$ cat src/rtl/interval_timer_ctrl.sv
// interval_timer_ctrl: runs base/ext/yellow intervals back-to-back in whole
// one-second ticks and pulses expired once per finished interval and once
// after reset (the kickoff).
//
// Ports:
//   clk            single clock, rising edge
//   globalReset_n  asynchronous active-low reset
//   tickIn         external one-cycle tick (only with INTERVAL_TIMER_EXT_TICK_EN)
//   enableTimer    level; high runs intervals back-to-back, low stops
//   intervalSel    00 base, 01 ext, 10 yellow, 11 treated as base
//   reprogram      one-cycle write strobe for the interval registers
//   paramSel       write target: 00 base, 01 ext, 10 yellow, 11 none
//   timeValue      value written on reprogram
//   expired        one-cycle pulse per completed interval and after reset
//   timeLeft       remaining whole ticks of the running interval, else 0
//   running        high while loading or counting
//
// Configuration macro: INTERVAL_TIMER_EXT_TICK_EN
//   undefined: internal prescaler of CLK_PER_TICK cycles makes the tick
//   defined:   prescaler removed, tickIn supplies the tick
module interval_timer_ctrl #(
    parameter int unsigned CLK_PER_TICK = 100000000,
    parameter int unsigned TIME_W       = 4
) (
    input  logic              clk,
    input  logic              globalReset_n,
`ifdef INTERVAL_TIMER_EXT_TICK_EN
    input  logic              tickIn,
`endif
    input  logic              enableTimer,
    input  logic [1:0]        intervalSel,
    input  logic              reprogram,
    input  logic [1:0]        paramSel,
    input  logic [TIME_W-1:0] timeValue,
    output logic              expired,
    output logic [TIME_W-1:0] timeLeft,
    output logic              running
);

    typedef enum logic [2:0] {
        S_KICK,
        S_IDLE,
        S_LOAD,
        S_COUNT,
        S_EXP
    } state_t;

    state_t            state, state_d;
    logic [TIME_W-1:0] base_q, ext_q, yellow_q;
    logic [TIME_W-1:0] base_d, ext_d, yellow_d;
    logic [TIME_W-1:0] time_left_d;
    logic              expired_d, running_d;
    logic [TIME_W-1:0] sel_val_c, load_val_c;
    logic              tick_c, wr_c;

`ifdef INTERVAL_TIMER_EXT_TICK_EN
    // Ticks outside COUNT are ignored, so the first tick after LOAD counts.
    assign tick_c = tickIn && (state == S_COUNT);
`else
    localparam int unsigned PRE_W = $clog2(CLK_PER_TICK);

    logic [PRE_W-1:0] pre_q, pre_d;

    assign tick_c = (state == S_COUNT) && (pre_q == PRE_W'(CLK_PER_TICK - 1));

    // Prescaler runs only while counting on; wraps on tick, zero elsewhere.
    always_comb begin
        pre_d = '0;
        if ((state == S_COUNT) && (state_d == S_COUNT) && !tick_c) begin
            pre_d = pre_q + PRE_W'(1);
        end
    end

    always_ff @(posedge clk or negedge globalReset_n) begin
        if (!globalReset_n) begin
            pre_q <= '0;
        end else begin
            pre_q <= pre_d;
        end
    end
`endif

    assign wr_c = reprogram && (paramSel != 2'b11);

    // Interval selection; a stored 0 still runs for one tick.
    always_comb begin
        case (intervalSel)
            2'b01:   sel_val_c = ext_q;
            2'b10:   sel_val_c = yellow_q;
            default: sel_val_c = base_q;
        endcase
        load_val_c = (sel_val_c == '0) ? TIME_W'(1) : sel_val_c;
    end

    // Next state, register writes and next output values.
    always_comb begin
        state_d     = state;
        base_d      = base_q;
        ext_d       = ext_q;
        yellow_d    = yellow_q;
        time_left_d = timeLeft;
        expired_d   = 1'b0;

        case (state)
            S_KICK: begin
                state_d   = S_IDLE;
                expired_d = 1'b1;
            end
            S_IDLE: begin
                if (enableTimer) state_d = S_LOAD;
            end
            S_LOAD: begin
                if (enableTimer) begin
                    state_d     = S_COUNT;
                    time_left_d = load_val_c;
                end else begin
                    state_d = S_IDLE;
                end
            end
            S_COUNT: begin
                if (!enableTimer) begin
                    state_d = S_IDLE;
                end else if (tick_c) begin
                    if (timeLeft == TIME_W'(1)) begin
                        state_d   = S_EXP;
                        expired_d = 1'b1;
                    end else begin
                        time_left_d = timeLeft - TIME_W'(1);
                    end
                end
            end
            S_EXP: begin
                state_d = enableTimer ? S_LOAD : S_IDLE;
            end
            default: begin
                state_d = S_KICK;
            end
        endcase

        // A valid write wins over everything and aborts the running interval.
        if (wr_c) begin
            state_d   = S_IDLE;
            expired_d = 1'b0;
            case (paramSel)
                2'b00:   base_d   = timeValue;
                2'b01:   ext_d    = timeValue;
                default: yellow_d = timeValue;
            endcase
        end

        if (state_d != S_COUNT) time_left_d = '0;
        running_d = (state_d == S_LOAD) || (state_d == S_COUNT);
    end

    always_ff @(posedge clk or negedge globalReset_n) begin
        if (!globalReset_n) begin
            state    <= S_KICK;
            base_q   <= TIME_W'(6);
            ext_q    <= TIME_W'(3);
            yellow_q <= TIME_W'(2);
            timeLeft <= '0;
            expired  <= 1'b0;
            running  <= 1'b0;
        end else begin
            state    <= state_d;
            base_q   <= base_d;
            ext_q    <= ext_d;
            yellow_q <= yellow_d;
            timeLeft <= time_left_d;
            expired  <= expired_d;
            running  <= running_d;
        end
    end

endmodule
$ cat config.mk
export PLATFORM = asap7
export DESIGN_NAME = interval_timer_ctrl
export DESIGN_NICKNAME = d
export VERILOG_FILES = /design/src/rtl/interval_timer_ctrl.sv
export SDC_FILE = /design/constraint.sdc
export NUM_CORES = 1
export LEC_CHECK = 0
export BUFFER_PORTS_ARGS = -buffer_cell BUFx3_ASAP7_75t_R
export CAP_MARGIN = 20
export CORE_UTILIZATION = 40
export CORNER = TC
export CTS_CLUSTER_DIAMETER = 50
export CTS_CLUSTER_SIZE = 12
export DETAILED_ROUTE_END_ITERATION = 7
export PLACE_DENSITY = 0.57
export SYNTH_ARGS = -nofsm -noshare
export SYNTH_HDL_FRONTEND = slang
export SYNTH_SLANG_ARGS = --single-unit
$ cat constraint.sdc
# times in ps, capacitances in fF
create_clock -name clk -period 1070 [get_ports clk]
set_input_delay 53.5 -clock clk [delete_from_list [all_inputs] [get_ports clk]]
set_output_delay 53.5 -clock clk [all_outputs]
set_load 2 [all_outputs]
$ cat asap7_excerpts/config.mk
# Some lines of asap7/config.mk
# A value set with ?= is a default, which the design's own settings replace.
export DONT_USE_CELLS          = *x1p*_ASAP7* *xp*_ASAP7*
export DONT_USE_CELLS          += SDF* ICG*
export MIN_ROUTING_LAYER       ?= M2
export MIN_CLK_ROUTING_LAYER   ?= M4
export MAX_ROUTING_LAYER       ?= M7
$ cat asap7_excerpts/tech.lef
# Some lines of asap7/lef/asap7_tech_1x_201209.lef
LAYER M2
  TYPE ROUTING ;
  DIRECTION HORIZONTAL ;
  WIDTH 0.018 ;
  PITCH 0.045 0.036 ;
END M2
LAYER M3
  TYPE ROUTING ;
  DIRECTION VERTICAL ;
  PITCH 0.036 ;
  WIDTH 0.018 ;
END M3
LAYER M4
  TYPE ROUTING ;
  DIRECTION HORIZONTAL ;
  PITCH 0.048 ;
  WIDTH 0.024 ;
END M4
LAYER M5
  TYPE ROUTING ;
  DIRECTION VERTICAL ;
  PITCH 0.048 ;
  WIDTH 0.024 ;
END M5
LAYER M6
  TYPE ROUTING ;
  DIRECTION HORIZONTAL ;
  PITCH 0.064 ;
  WIDTH 0.032 ;
END M6
LAYER M7
  TYPE ROUTING ;
  DIRECTION VERTICAL ;
  PITCH 0.064 ;
  WIDTH 0.032 ;
  TYPE ROUTING ;
  DIRECTION VERTICAL ;
END M7
# Some lines of asap7/lef/asap7sc7p5t_28_R_1x_220121a.lef
SITE asap7sc7p5t
  CLASS CORE ;
  SIZE 0.054 BY 0.270 ;
END asap7sc7p5t
$ cat asap7_excerpts/setRC.tcl
# Some lines of asap7/setRC.tcl
# Resistance in kohm and capacitance in fF, per um of wire. Final timing uses extracted values instead.
set_layer_rc -layer M2 -resistance 4.62311E-02 -capacitance 1.84542E-01
set_layer_rc -layer M3 -resistance 3.63251E-02 -capacitance 1.53955E-01
set_layer_rc -layer M4 -resistance 2.03083E-02 -capacitance 1.89434E-01
set_layer_rc -layer M5 -resistance 1.93005E-02 -capacitance 1.71593E-01
set_layer_rc -layer M6 -resistance 1.18619E-02 -capacitance 1.76146E-01
set_layer_rc -layer M7 -resistance 1.25311E-02 -capacitance 1.47030E-01
set_wire_rc -signal -resistance 3.23151E-02 -capacitance 1.73323E-01
set_wire_rc -clock -resistance 5.13971E-02 -capacitance 1.44549E-01
$ cat asap7_excerpts/cells.lib
/* Parts of the Liberty data used for synthesis and timing (excerpt, values as in the source). It
   holds, for a selection of cell families, the type with the most total area after synthesis of run
   1. It also covers part of the worst setup path after synthesis of run 1. Delay tables are given
   for some arcs of that path, cut to the rows and columns near its slews and loads. Of an arc's
   conditions, only those that set its delay on the path are kept. Further tables are examples, with
   their first few index points only. Units and nominal conditions, the same in each file, are given
   once. Everything else is left out. */
/* asap7/lib/NLDM/asap7sc7p5t_INVBUF_RVT_TT_nldm_220122.lib.gz */
library (asap7sc7p5t_INVBUF_RVT_TT_nldm_211120) {
  delay_model : table_lookup;
  capacitive_load_unit (1,ff);
  leakage_power_unit : "1pW";
  time_unit : "1ps";
  voltage_unit : "1V";
  input_threshold_pct_fall : 50;
  input_threshold_pct_rise : 50;
  nom_temperature : 25;
  nom_voltage : 0.7;
  output_threshold_pct_fall : 50;
  output_threshold_pct_rise : 50;
  slew_lower_threshold_pct_fall : 10;
  slew_lower_threshold_pct_rise : 10;
  slew_upper_threshold_pct_fall : 90;
  slew_upper_threshold_pct_rise : 90;
  operating_conditions (PVT_0P7V_25C) {
    process : 1;
    temperature : 25;
    voltage : 0.7;
  }
  lu_table_template (delay_template_7x7_x1) {
    variable_1 : input_net_transition;
    variable_2 : total_output_net_capacitance;
  }
  cell (BUFx6f_ASAP7_75t_R) {
    area : 0.1458;
    pin (Y) {
      direction : output;
      function : "A";
      max_capacitance : 184.32;
      timing () {
        related_pin : "A";
        timing_sense : positive_unate;
        timing_type : combinational;
        cell_fall (delay_template_7x7_x1) {
          index_1 ("10, 20");
          index_2 ("5.76, 11.52");
          values ( \
            "19.9362, 23.7036", \
            "23.4789, 27.2467" \
          );
        }
      }
    }
    pin (A) {
      direction : input;
      capacitance : 1.20287;
    }
  }
}
/* asap7/lib/NLDM/asap7sc7p5t_SEQ_RVT_TT_nldm_220123.lib */
library (asap7sc7p5t_SEQ_RVT_TT_nldm_220123) {
  lu_table_template (delay_template_7x7) {
    variable_1 : input_net_transition;
    variable_2 : total_output_net_capacitance;
  }
  power_lut_template (passive_power_template_7x1) {
    variable_1 : input_transition_time;
  }
  cell (DFFASRHQNx1_ASAP7_75t_R) {
    area : 0.37908;
    leakage_power () {
      value : 288.555;
    }
    pin (QN) {
      direction : output;
      function : "IQN";
      max_capacitance : 46.08;
      timing () {
        related_pin : "CLK";
        timing_sense : non_unate;
        timing_type : rising_edge;
        cell_fall (delay_template_7x7) {
          index_1 ("5, 10, 20");
          index_2 ("1.44, 2.88");
          values ( \
            "58.133, 67.2161", \
            "59.8579, 68.9454", \
            "63.2169, 72.3062" \
          );
        }
      }
    }
    pin (CLK) {
      direction : input;
      capacitance : 0.462899;
      internal_power () {
        when : "(!D * !RESETN * !SETN * !QN)";
        rise_power (passive_power_template_7x1) {
          index_1 ("5, 10");
          values ( \
            "0.267014, 0.264108" \
          );
        }
      }
    }
    pin (D) {
      direction : input;
      capacitance : 0.561679;
    }
    pin (RESETN) {
      direction : input;
      capacitance : 0.73979;
    }
    pin (SETN) {
      direction : input;
      capacitance : 1.07945;
    }
    ff (IQN,IQNN) {
      clear : "!SETN";
      clocked_on : "CLK";
      next_state : "!D";
      preset : "!RESETN";
    }
  }
}
/* asap7/lib/NLDM/asap7sc7p5t_SIMPLE_RVT_TT_nldm_211120.lib.gz */
library (asap7sc7p5t_SIMPLE_RVT_TT_nldm_211120) {
  lu_table_template (delay_template_7x7_x1) {
    variable_1 : input_net_transition;
    variable_2 : total_output_net_capacitance;
  }
  cell (AND2x4_ASAP7_75t_R) {
    area : 0.1458;
    pin (Y) {
      direction : output;
      function : "(A * B)";
      max_capacitance : 184.32;
      timing () {
        related_pin : "B";
        timing_sense : positive_unate;
        timing_type : combinational;
        cell_rise (delay_template_7x7_x1) {
          index_1 ("5, 10, 20");
          index_2 ("2.88, 5.76");
          values ( \
            "18.6756, 22.2682", \
            "20.1789, 23.7591", \
            "23.3771, 26.9482" \
          );
        }
      }
    }
    pin (A) {
      direction : input;
      capacitance : 1.02282;
    }
    pin (B) {
      direction : input;
      capacitance : 0.986417;
    }
  }
  cell (AND3x1_ASAP7_75t_R) {
    area : 0.08748;
    leakage_power () {
      value : 100.76;
    }
    pin (Y) {
      direction : output;
      function : "(A * B * C)";
      max_capacitance : 46.08;
    }
    pin (A) {
      direction : input;
      capacitance : 0.589755;
    }
    pin (B) {
      direction : input;
      capacitance : 0.553015;
    }
    pin (C) {
      direction : input;
      capacitance : 0.55229;
    }
  }
  cell (NAND2x1_ASAP7_75t_R) {
    area : 0.08748;
    leakage_power () {
      value : 91.2355;
    }
    pin (Y) {
      direction : output;
      function : "(!A) + (!B)";
      max_capacitance : 46.08;
    }
    pin (A) {
      direction : input;
      capacitance : 0.990183;
    }
    pin (B) {
      direction : input;
      capacitance : 0.990331;
    }
  }
  cell (OR3x1_ASAP7_75t_R) {
    area : 0.08748;
    pin (Y) {
      direction : output;
      function : "(A) + (B) + (C)";
      max_capacitance : 46.08;
      timing () {
        related_pin : "C";
        timing_sense : positive_unate;
        timing_type : combinational;
        cell_fall (delay_template_7x7_x1) {
          index_1 ("20, 40");
          index_2 ("0.72, 1.44");
          values ( \
            "31.1625, 34.7543", \
            "34.8504, 38.4776" \
          );
        }
      }
    }
    pin (A) {
      direction : input;
      capacitance : 0.591509;
    }
    pin (B) {
      direction : input;
      capacitance : 0.553062;
    }
    pin (C) {
      direction : input;
      capacitance : 0.553348;
    }
  }
  cell (OR4x1_ASAP7_75t_R) {
    area : 0.10206;
    pin (Y) {
      direction : output;
      function : "(A) + (B) + (C) + (D)";
      max_capacitance : 46.08;
      timing () {
        related_pin : "D";
        timing_sense : positive_unate;
        timing_type : combinational;
        cell_fall (delay_template_7x7_x1) {
          index_1 ("10, 20");
          index_2 ("1.44, 2.88");
          values ( \
            "41.7428, 48.3407", \
            "43.6281, 50.2253" \
          );
        }
      }
    }
    pin (A) {
      direction : input;
      capacitance : 0.596175;
    }
    pin (B) {
      direction : input;
      capacitance : 0.551855;
    }
    pin (C) {
      direction : input;
      capacitance : 0.547777;
    }
    pin (D) {
      direction : input;
      capacitance : 0.567232;
    }
  }
  cell (OR5x1_ASAP7_75t_R) {
    area : 0.11664;
    pin (Y) {
      direction : output;
      function : "(A) + (B) + (C) + (D) + (E)";
      max_capacitance : 46.08;
      timing () {
        related_pin : "D";
        timing_sense : positive_unate;
        timing_type : combinational;
        cell_fall (delay_template_7x7_x1) {
          index_1 ("20, 40");
          index_2 ("1.44, 2.88, 5.76, 11.52");
          values ( \
            "52.3726, 59.6515, 71.5095, 92.0576", \
            "55.9351, 63.1926, 75.0521, 95.6129" \
          );
        }
      }
    }
    pin (A) {
      direction : input;
      capacitance : 0.516661;
    }
    pin (B) {
      direction : input;
      capacitance : 0.469667;
    }
    pin (C) {
      direction : input;
      capacitance : 0.468006;
    }
    pin (D) {
      direction : input;
      capacitance : 0.468636;
    }
    pin (E) {
      direction : input;
      capacitance : 0.505944;
    }
  }
  cell (XOR2x2_ASAP7_75t_R) {
    area : 0.16038;
    pin (Y) {
      direction : output;
      function : "(A * !B) + (!A * B)";
      max_capacitance : 92.16;
      timing () {
        related_pin : "B";
        timing_sense : negative_unate;
        timing_type : combinational;
        when : "A";
        cell_rise (delay_template_7x7_x1) {
          index_1 ("10, 20, 40");
          index_2 ("1.44, 2.88, 5.76");
          values ( \
            "34.2749, 38.0655, 44.5554", \
            "37.7394, 41.5295, 48.0387", \
            "43.6157, 47.4716, 53.9766" \
          );
        }
      }
    }
    pin (A) {
      direction : input;
      capacitance : 0.920837;
    }
    pin (B) {
      direction : input;
      capacitance : 0.972031;
    }
  }
}
-- Word level (Yosys, flattened, before mapping)
Index checks and enable logic that the tools add are counted.
- register bits after elaboration: 48
- logic and storage cells: 65
- output and inout bits: 6
- input port bits: 12
- eq/ne operators: 17
- $add $sub $neg: 2
- bitwise operators: 1
- mux-type cells: 22
- reductions and logical operators: 15
- operators with widths (cell ; count):
    adder 27 x 1 -> 27 bit (second input constant) ; 1
    equality test 27 bit (second input constant) ; 1
    2-to-1 mux 27 bit ; 1
    2-to-1 mux 4 bit ; 6
    case mux 4 bit (2 select lines) ; 2
    2-to-1 mux 3 bit ; 5
    case mux 3 bit (5 select lines) ; 1
    equality test 3 x 2 -> 1 bit (second input constant) ; 4
    inequality test 3 x 2 -> 1 bit (second input constant) ; 4
    AND reduction 2 bit ; 3
    AND reduction 5 bit ; 1
    equality test 2 x 1 -> 1 bit (second input constant) ; 2
    equality test 4 x 1 -> 1 bit (second input constant) ; 1
    logical AND 1 bit ; 4
    logical NOT 4 bit ; 1
    2-to-1 mux 1 bit ; 4
    2-to-1 mux 2 bit ; 2
    subtractor 4 x 1 -> 4 bit (second input constant) ; 1
    equality test 3 x 1 -> 1 bit (second input constant) ; 1
    equality test 3 bit (second input constant) ; 1
    logical NOT 3 bit ; 1
    inequality test 3 bit (second input constant) ; 1
    nonzero test 3 bit ; 1
    equality test 2 bit (second input constant) ; 1
    other kinds (7) ; 7

-- Logic depth before layout (Yosys ltp)
Gate-level depths: netlist of run 1.
- depth after elaboration: 10
- gate-level depth with buffers: 7
- gate-level depth less buffers: 6

-- Least setup slack after synthesis of run 1
OpenSTA, ideal clock, no wires.
- path type: flip-flop to flip-flop
- from: register pre_q[4]
- to: register pre_q[19]
- library setup time: 18.5 ps
- clock period less this slack: 359.4 ps
- arrival: 340.9 ps
- cell stages (with the launch flop): 8
- path buffers: 1
- slack: 710.6 ps
- data required time: 1051.5 ps
- cells stage by stage: DFFASRHQNx1 -> OR5x1 -> OR5x1 -> OR3x1 -> BUFx6f -> OR4x1 -> XOR2x2 -> AND2x4
- longest elaborated chain between the ends: 10
- elaborated cells on any way between the ends: 12
- those cells by class: 1 x add/sub; 2 x eq/ne; 5 x mux; 4 x reduce/logical
- ends and longest elaborated chain (item ; line ; source):
    start, declared ; 62 ; logic [PRE_W-1:0] pre_q, pre_d;
    start signal, assigned ; 78 ; pre_q <= pre_d;
    equality test 27 bit ; 64 ; assign tick_c = (state == S_COUNT) && (pre_q == PRE_W'(CLK_PER_TICK - 1));
    logical AND 1 bit ; 64 ;
    2-to-1 mux 3 bit ; 123 ; end else if (tick_c) begin
    2-to-1 mux 3 bit ; 121 ; if (!enableTimer) begin
    case mux 3 bit (5 select lines) ; 104 ; case (state)
    2-to-1 mux 3 bit ; 141 ; if (wr_c) begin
    equality test 3 x 2 -> 1 bit ; 69 ; if ((state == S_COUNT) && (state_d == S_COUNT) && !tick_c) begin
    logical AND 1 bit (2 in series) ; 69 ;
    2-to-1 mux 27 bit * ; 69 ;
    net pre_d[19] ; 62 ;
The timed path passes the listed nets; every way through them passes the cells marked *.
A chain may end at the register's enable or synchronous reset.

-- Worst setup path in the final report of run 1
- from: register pre_q[3]
- to: register pre_q[19]
Same word-level chain as after synthesis.

-- The excerpt's cells in the synthesized netlist of run 1
- cells by type (cell type ; count ; area of all instances (µm²)):
    DFFASRHQNx1 ; 47 ; 17.817
    AND3x1 ; 30 ; 2.624
    NAND2x1 ; 23 ; 2.012
    OR3x1 ; 17 ; 1.487
    XOR2x2 ; 6 ; 0.962
    OR4x1 ; 6 ; 0.612
    OR5x1 ; 3 ; 0.350
    AND2x4 ; 2 ; 0.292
    BUFx6f ; 1 ; 0.146
    types not in the excerpt (21) ; 106 ; 10.031
    total ; 241 ; 36.333

-- Slew, load and delay along the worst setup path after synthesis of run 1
OpenSTA, ideal clock, no wires.
- path type: flip-flop to flip-flop
- launch clock arrival: 0.0 ps
- arc by arc (cell type ; pins ; transitions ; slew at the input (ps) ; load capacitance (fF) ; arc delay (ps)):
    DFFASRHQNx1 ; CLK->QN ; rise->fall ; 0.0 ; 2.57 ; 63.5
    OR5x1 ; D->Y ; fall->fall ; 35.9 ; 2.00 ; 58.0
    OR5x1 ; D->Y ; fall->fall ; 25.6 ; 3.71 ; 64.1
    OR3x1 ; C->Y ; fall->fall ; 37.1 ; 1.20 ; 36.7
    BUFx6f ; A->Y ; fall->fall ; 16.0 ; 5.78 ; 22.1
    OR4x1 ; D->Y ; fall->fall ; 11.3 ; 1.51 ; 42.3
    XOR2x2 ; B->Y ; fall->rise ; 20.2 ; 0.99 ; 36.6
    AND2x4 ; B->Y ; rise->rise ; 11.0 ; 0.56 ; 17.6
- arrival: 340.9 ps
- data required time: 1051.5 ps
- slack: 710.6 ps

==> flow_metrics.tcl, run 1 <==
set metrics [dict create \
    cp-start-kind "flop" \
    report.final.slew_viol_count 0 \
    skew_ps 7.14 \
    r2r-start "pre_q[3]$_DFF_PN0_" \
    wl_m2_um 273 \
    async_flop_share_pct 100 \
    pwr-share-clk_pct 33.7 \
    drtAntennaViolNets 0 \
    track_usage_pct 5.78 \
    yosysSeqAreaShare_pct 49.0 \
    combPwrFrac_pct 20.1 \
    drive_above_1_share_pct 24.4 \
    clock_latency_ps 58 \
    drcViolationCount 0 \
    yosysTopAreaCellShare_pct 49.0 \
    post_cts_resized 0 \
    switching_power_w 0.0000283 \
    reg2regPathDepth 6 \
    post-route-period-util_pct 36.7 \
    final.min_clock_period_ps 393 \
    drt-pass1-iter-count 2 \
    finalSetupViolations 0 \
    fp.dieH_um 11.5 \
    max-vdd-ir-drop_uv 639 \
    cts_inserted_buffers 5 \
    final_area_um2 42.2 \
    power_per_cell_area_mw_per_mm2 2010 \
    synth_top_flop_cell "DFFASRHQNx1" \
    seqPwrFrac_pct 46.2 \
    root_buffer "BUFx2" \
    critPathCapture "pre_q[19]$_DFF_PN0_" \
    gp_congestion 0.538 \
    cts_hold_buf 0 \
    crit_type "flop to flop" \
    dpl.hpwl_um 441 \
    grt_pass1_wl_um 1010 \
    clk_path_buf_depth 2 \
    yosys-top-cells-area "DFFASRHQNx1 (49%), AND3x1 (7.2%), NAND2x1 (5.5%)" \
    core_um2 89.8 \
    netlist_area_um2 36.3 \
    finalHoldViolCount 0 \
    rsz0062_at_grt "false" \
    synth_area_leader_cell "DFFASRHQNx1" \
    fin_util_pct 47.0 \
    die_x_um 11.5 \
    crit_path_end_kind "flop" \
    status "complete, no violations" \
    worst_path_max_delay_cell "DFFASRHQNx1" \
    slew_headroom_pct 40.6 \
    cts.sinks 47 \
    cp_num_buf_inv 0 \
    h-tree-depth 2 \
    wl_m4_um 26 \
    ioPinCount 18 \
    num_rows 35 \
    routed_wl_um 610 \
    cts_tree "built" \
    worst_r2r_endpoint "pre_q[19]$_DFF_PN0_" \
    synth_commonest_cells "DFFASRHQNx1 (47), AND3x1 (30), NAND2x1 (23)" \
    maxCapViolations 0 \
    wire_per_inst_um 1.62 \
    synth_most_common_cell "DFFASRHQNx1" \
    synthDistinctLibCells 30 \
    syn-instance-count 241 \
    overflow 0 \
    wl_m3_um 290 \
    ys.warnings.count 1 \
    yosys_register_bits 47 \
    worstPathCellList "OR5x1 > OR5x1 > OR3x1 > OR4x1 > XOR2x2 > AND2x4" \
    cp.depth 6 \
    port_buffers 17 \
    hold_class "primary input to async pin" \
    setup_tns_ps 0 \
    post-cts-setup-buffers 0 \
    viasPerCell 6.28 \
    grt_pass1_vias 2119 \
    postPlaceCellArea_um2 41.4 \
    syn_avg_cell_area_um2 0.151 \
    cp_top_family "simple AND/OR/NAND/NOR gates" \
    layout.nets 318 \
    worst_pin_slew_ps 190 \
    startpoint "pre_q[3]$_DFF_PN0_" \
    critPathMaxStageDelay_ps 79 \
    p_leak_nw 27.2 \
    clk_pin_slew_ps 46 \
    p_int_w 0.0000563 \
    required_ps 1111 \
    vias 2367 \
    fmax_ghz 2.55 \
    worstPathArrival_ps 434 \
    critPathMostFrequentCell "OR5x1" \
    r2r_slack_ps 677 \
    switching_share_pct 33.5 \
    start_util_pct 40.5 \
    die-area_um2 133 \
    first_iter_violations 59 \
    syn2layout_area_growth_pct 16.3 \
    grt_max_degree 48 \
    n_antenna_cell 0 \
    worstPathMaxFanout 8 \
]
-- sequential cells by signal (all words and copies together) (netlist names) --
name      flops
state         2
base_q        4
ext_q         4
yellow_q      4
timeLeft      4
expired       1
running       1
pre_q        27
-- layout make-up --
cell class,count,area (um^2)
clock inverter,1,0.0875
tap,70,2.04
sequential,47,17.8
tie,47,2.06
clock buffer,7,0.714
fill,495,47.6
multi-input combinational,170,17.2
timing repair buffer,17,1.49
inverter,18,0.787
-- cells in the final DEF, fill, tap and decap left out, drive strengths merged --
cell        n
AOI21       1
BUF        24
XOR2        6
OA22        3
AO222       1
AND5        2
INV        19
AO21       12
TIEHI      47
OR3        17
AND4        4
NAND3       2
AO31        1
OR5         3
NOR2       12
AND2       11
OA211       3
XNOR2       3
OA21       13
OR2         9
OAI21       7
NAND2      23
OR4         6
DFFASRHQN  47
AND3       30
OAI22       1
-- how the worst min path moves through the flow --
stage	from	endpoint	slack (ps)	depth (start not counted)
2_1_floorplan	globalReset_n	base_q[1]$_DFFE_PN1P_	27	0
3_3_place_gp	pre_q[7]$_DFF_PN0_	pre_q[7]$_DFF_PN0_	69	2
3_5_place_dp	pre_q[7]$_DFF_PN0_	pre_q[7]$_DFF_PN0_	70	2
4_1_cts	enableTimer	state[2]$_DFF_PN0_	6	2
5_1_grt	enableTimer	state[2]$_DFF_PN0_	4	2
6_report	globalReset_n	timeLeft[3]$_DFFE_PN0P_	4	1
-- through the flow --
stage	cells	hold slack (ps)	total power, W	setup slack, ps
6_report	377	4.32	0.0000847	677
5_1_grt	377	4.27	0.0000881	666
4_1_cts	377	6.00	0.0000854	678
3_5_place_dp	369	69.7	0.0000575	688
3_3_place_gp	369	69.5	0.0000575	687
2_1_floorplan	287	26.8	0.0000530	711
-- cell families (layout without fill, tap and decap cells) --
family / count (synthesis) / in the layout / synth area share [%]
AND/OR/NAND/NOR: 119 / 119 / 30.7
buffers and inverters: 23 / 43 / 3.37
other: 1 / 47 / 0.120
XOR/XNOR: 9 / 9 / 4.01
AO/OA/AOI/OAI: 42 / 42 / 12.8
flip-flops: 47 / 47 / 49.0
-- layer usage --
layer	track usage, %	share of wire, %	vias to the layer above
M1	-	-	917
M2	14.4	45	1365
M3	10.8	48	62
M4	1.46	4.3	23
M5	1.67	3.3	0
M6	0	0	0
M7	0	0	-
-- power by group through the flow --
stage / Clock (W) / Combinational (W) / Sequential [W]
detailed placement: 0 / 0.0000171 / 0.0000405
CTS: 0.0000291 / 0.0000171 / 0.0000392
global placement: 0 / 0.0000170 / 0.0000405
global route: 0.0000306 / 0.0000181 / 0.0000394
finish: 0.0000285 / 0.0000171 / 0.0000391
floorplan: 0 / 0.0000129 / 0.0000401
-- worst reg2reg max path, stage by stage, from the launching register on --
cell	delay, ps
DFFASRHQNx1	79
OR5x1	61
OR5x1	68
OR3x1	60
OR4x1	53
XOR2x2	37
AND2x4	18
(Power assumes the default switching activity.)
==> run 2: changes to the inputs <==
==> constraint.sdc (replaced) <==
# times in ps, capacitances in fF
create_clock -name clk -period 362 [get_ports clk]
set_input_delay 18.1 -clock clk [delete_from_list [all_inputs] [get_ports clk]]
set_output_delay 18.1 -clock clk [all_outputs]
set_load 2 [all_outputs]
==> flow_metrics.tcl, run 2 (synthesis results as in run 1) <==
set metrics [dict create \
    vias 2561 \
    skew_ps 8.65 \
    critPathMaxStageDelay_ps 75 \
    p_leak_nw 31.4 \
    gp_congestion 0.543 \
    syn2layout_area_growth_pct 23.6 \
    grt_max_degree 43 \
    track_usage_pct 6.33 \
    post-route-period-util_pct 98.1 \
    r2r_slack_ps 7 \
    hold_class "primary input to flop" \
    status "complete, no violations" \
    viasPerCell 6.26 \
    final.min_clock_period_ps 355 \
    final_area_um2 44.9 \
    clock_latency_ps 59 \
    worst_pin_slew_ps 195 \
    cp_top_family "simple AND/OR/NAND/NOR gates" \
    die-area_um2 133 \
    wire_per_inst_um 1.59 \
    finalHoldViolCount 0 \
    wl_m3_um 329 \
    worst_path_max_delay_cell "DFFASRHQNx1" \
    die_x_um 11.5 \
    ioPinCount 18 \
    worstPathArrival_ps 398 \
    worstPathMaxFanout 5 \
    drcViolationCount 0 \
    overflow 0 \
    h-tree-depth 2 \
    largest_reg_flops 27 \
    slew_headroom_pct 39.1 \
    core_um2 89.8 \
    maxCapViolations 0 \
    grt_pass1_wl_um 1110 \
    port_buffers 17 \
    layout.nets 350 \
    dpl.hpwl_um 458 \
    crit_type "flop to flop" \
    cts_tree "built" \
    top_register "pre_q" \
    drtAntennaViolNets 0 \
    final_cell_mix "DFFASRHQNx1 (47), TIEHIx1 (47), AND3x1 (30)" \
    dp.cells 380 \
    start_util_pct 40.5 \
    postPlaceCellArea_um2 42.5 \
    cts.sinks 47 \
    worstPathCellList "OR5x1 > OR5x1 > BUFx3 > OR3x1 > OR3x1 > XOR2x2 > AND2x2" \
    clk_path_buf_depth 2 \
    drive_above_1_share_pct 31.9 \
    wl_m2_um 264 \
    cp-start-kind "flop" \
    n_antenna_cell 0 \
    drt-pass1-iter-count 3 \
    report.final.slew_viol_count 0 \
    crit_path_end_kind "flop" \
    fin_util_pct 50.0 \
    cts_inserted_buffers 5 \
    required_ps 405 \
    finalSetupViolations 0 \
    power_w 0.000263 \
    routed_wl_um 649 \
    wl_m4_um 37 \
    cp_num_buf_inv 1 \
    first_iter_violations 63 \
    fmax_ghz 2.82 \
    final_cells 409 \
    power_per_cell_area_mw_per_mm2 5850 \
    root_buffer "BUFx2" \
    setup_tns_ps 0 \
    num_rows 35 \
    rsz0062_at_grt "false" \
    clk_pin_slew_ps 49 \
    max-vdd-ir-drop_uv 2120 \
    fp.dieH_um 11.5 \
    grt_pass1_vias 2456 \
]
## run 2: changes by cell type in the layout (fill, tap and decap cells not counted), sizes merged
cell  previous run  this run
BUF             24        56
## run 2: timing repair
item | 4_1_cts | 5_1_grt
hold buffers | 20 | 0
setup endpoints to repair | 0 | 3
gates resized for setup | 0 | 1
setup buffers | 0 | 1
hold endpoints to repair | 58 | 0
## run 2: final cells by class
type / count / area [um^2]
sequential: 47 / 17.8
multi-input combinational: 170 / 17.3
clock inverter: 1 / 0.117
fill: 498 / 44.9
clock buffer: 7 / 0.773
tap: 70 / 2.04
tie: 47 / 2.06
inverter: 18 / 0.787
timing repair buffer: 49 / 4.05
## run 2: routing by layer
layer / global-route usage, % / up-vias / part of all wire [%]
M4: 1.52 / 24 / 5.7
M7: 0 / - / 0
M6: 0 / 0 / 0
M1: - / 981 / -
M2: 14.9 / 1452 / 41
M5: 1.58 / 0 / 2.8
M3: 12.8 / 104 / 51
## run 2: worst paths after layout
| kind | startpoint | to | cells past startpoint |
|---|---|---|---|
| worst min register to register | pre_q[7]$_DFF_PN0_ | pre_q[7]$_DFF_PN0_ | 2 |
| max in group asynchronous | globalReset_n | pre_q[13]$_DFF_PN0_ | 5 |
| min in group asynchronous | globalReset_n | base_q[1]$_DFFE_PN1P_ | 5 |
| worst min-delay path | enableTimer | expired$_DFF_PN0_ | 4 |
| worst max-delay path | pre_q[6]$_DFF_PN0_ | pre_q[23]$_DFF_PN0_ | 7 |
| worst max register to register | pre_q[6]$_DFF_PN0_ | pre_q[23]$_DFF_PN0_ | 7 |
## run 2: per-stage QoR
| step | hold slack, ps | setup slack, ps |
|---|---|---|
| 2_1_floorplan | -8.57 | 2.55 |
| 3_3_place_gp | 40.9 | 17.9 |
| 3_5_place_dp | 41.2 | 13.4 |
| 4_1_cts | 6.37 | 4.42 |
| 5_1_grt | 4.40 | 2.03 |
| 6_report | 5.74 | 6.82 |
## run 2: power breakdown
| part | internal [W] | leakage [nW] | switching (W) |
|---|---|---|---|
| Combinational | 0.0000278 | 23.1 | 0.0000275 |
| Clock | 0.0000393 | 1.11 | 0.0000524 |
| Sequential | 0.000108 | 7.22 | 0.00000736 |
| Total | 0.000175 | 31.4 | 0.0000873 |
## run 2: tightest hold or removal path: stages
cell	delay, ps
BUFx2	15
BUFx3	19
AND3x1	15
OA21x2	22
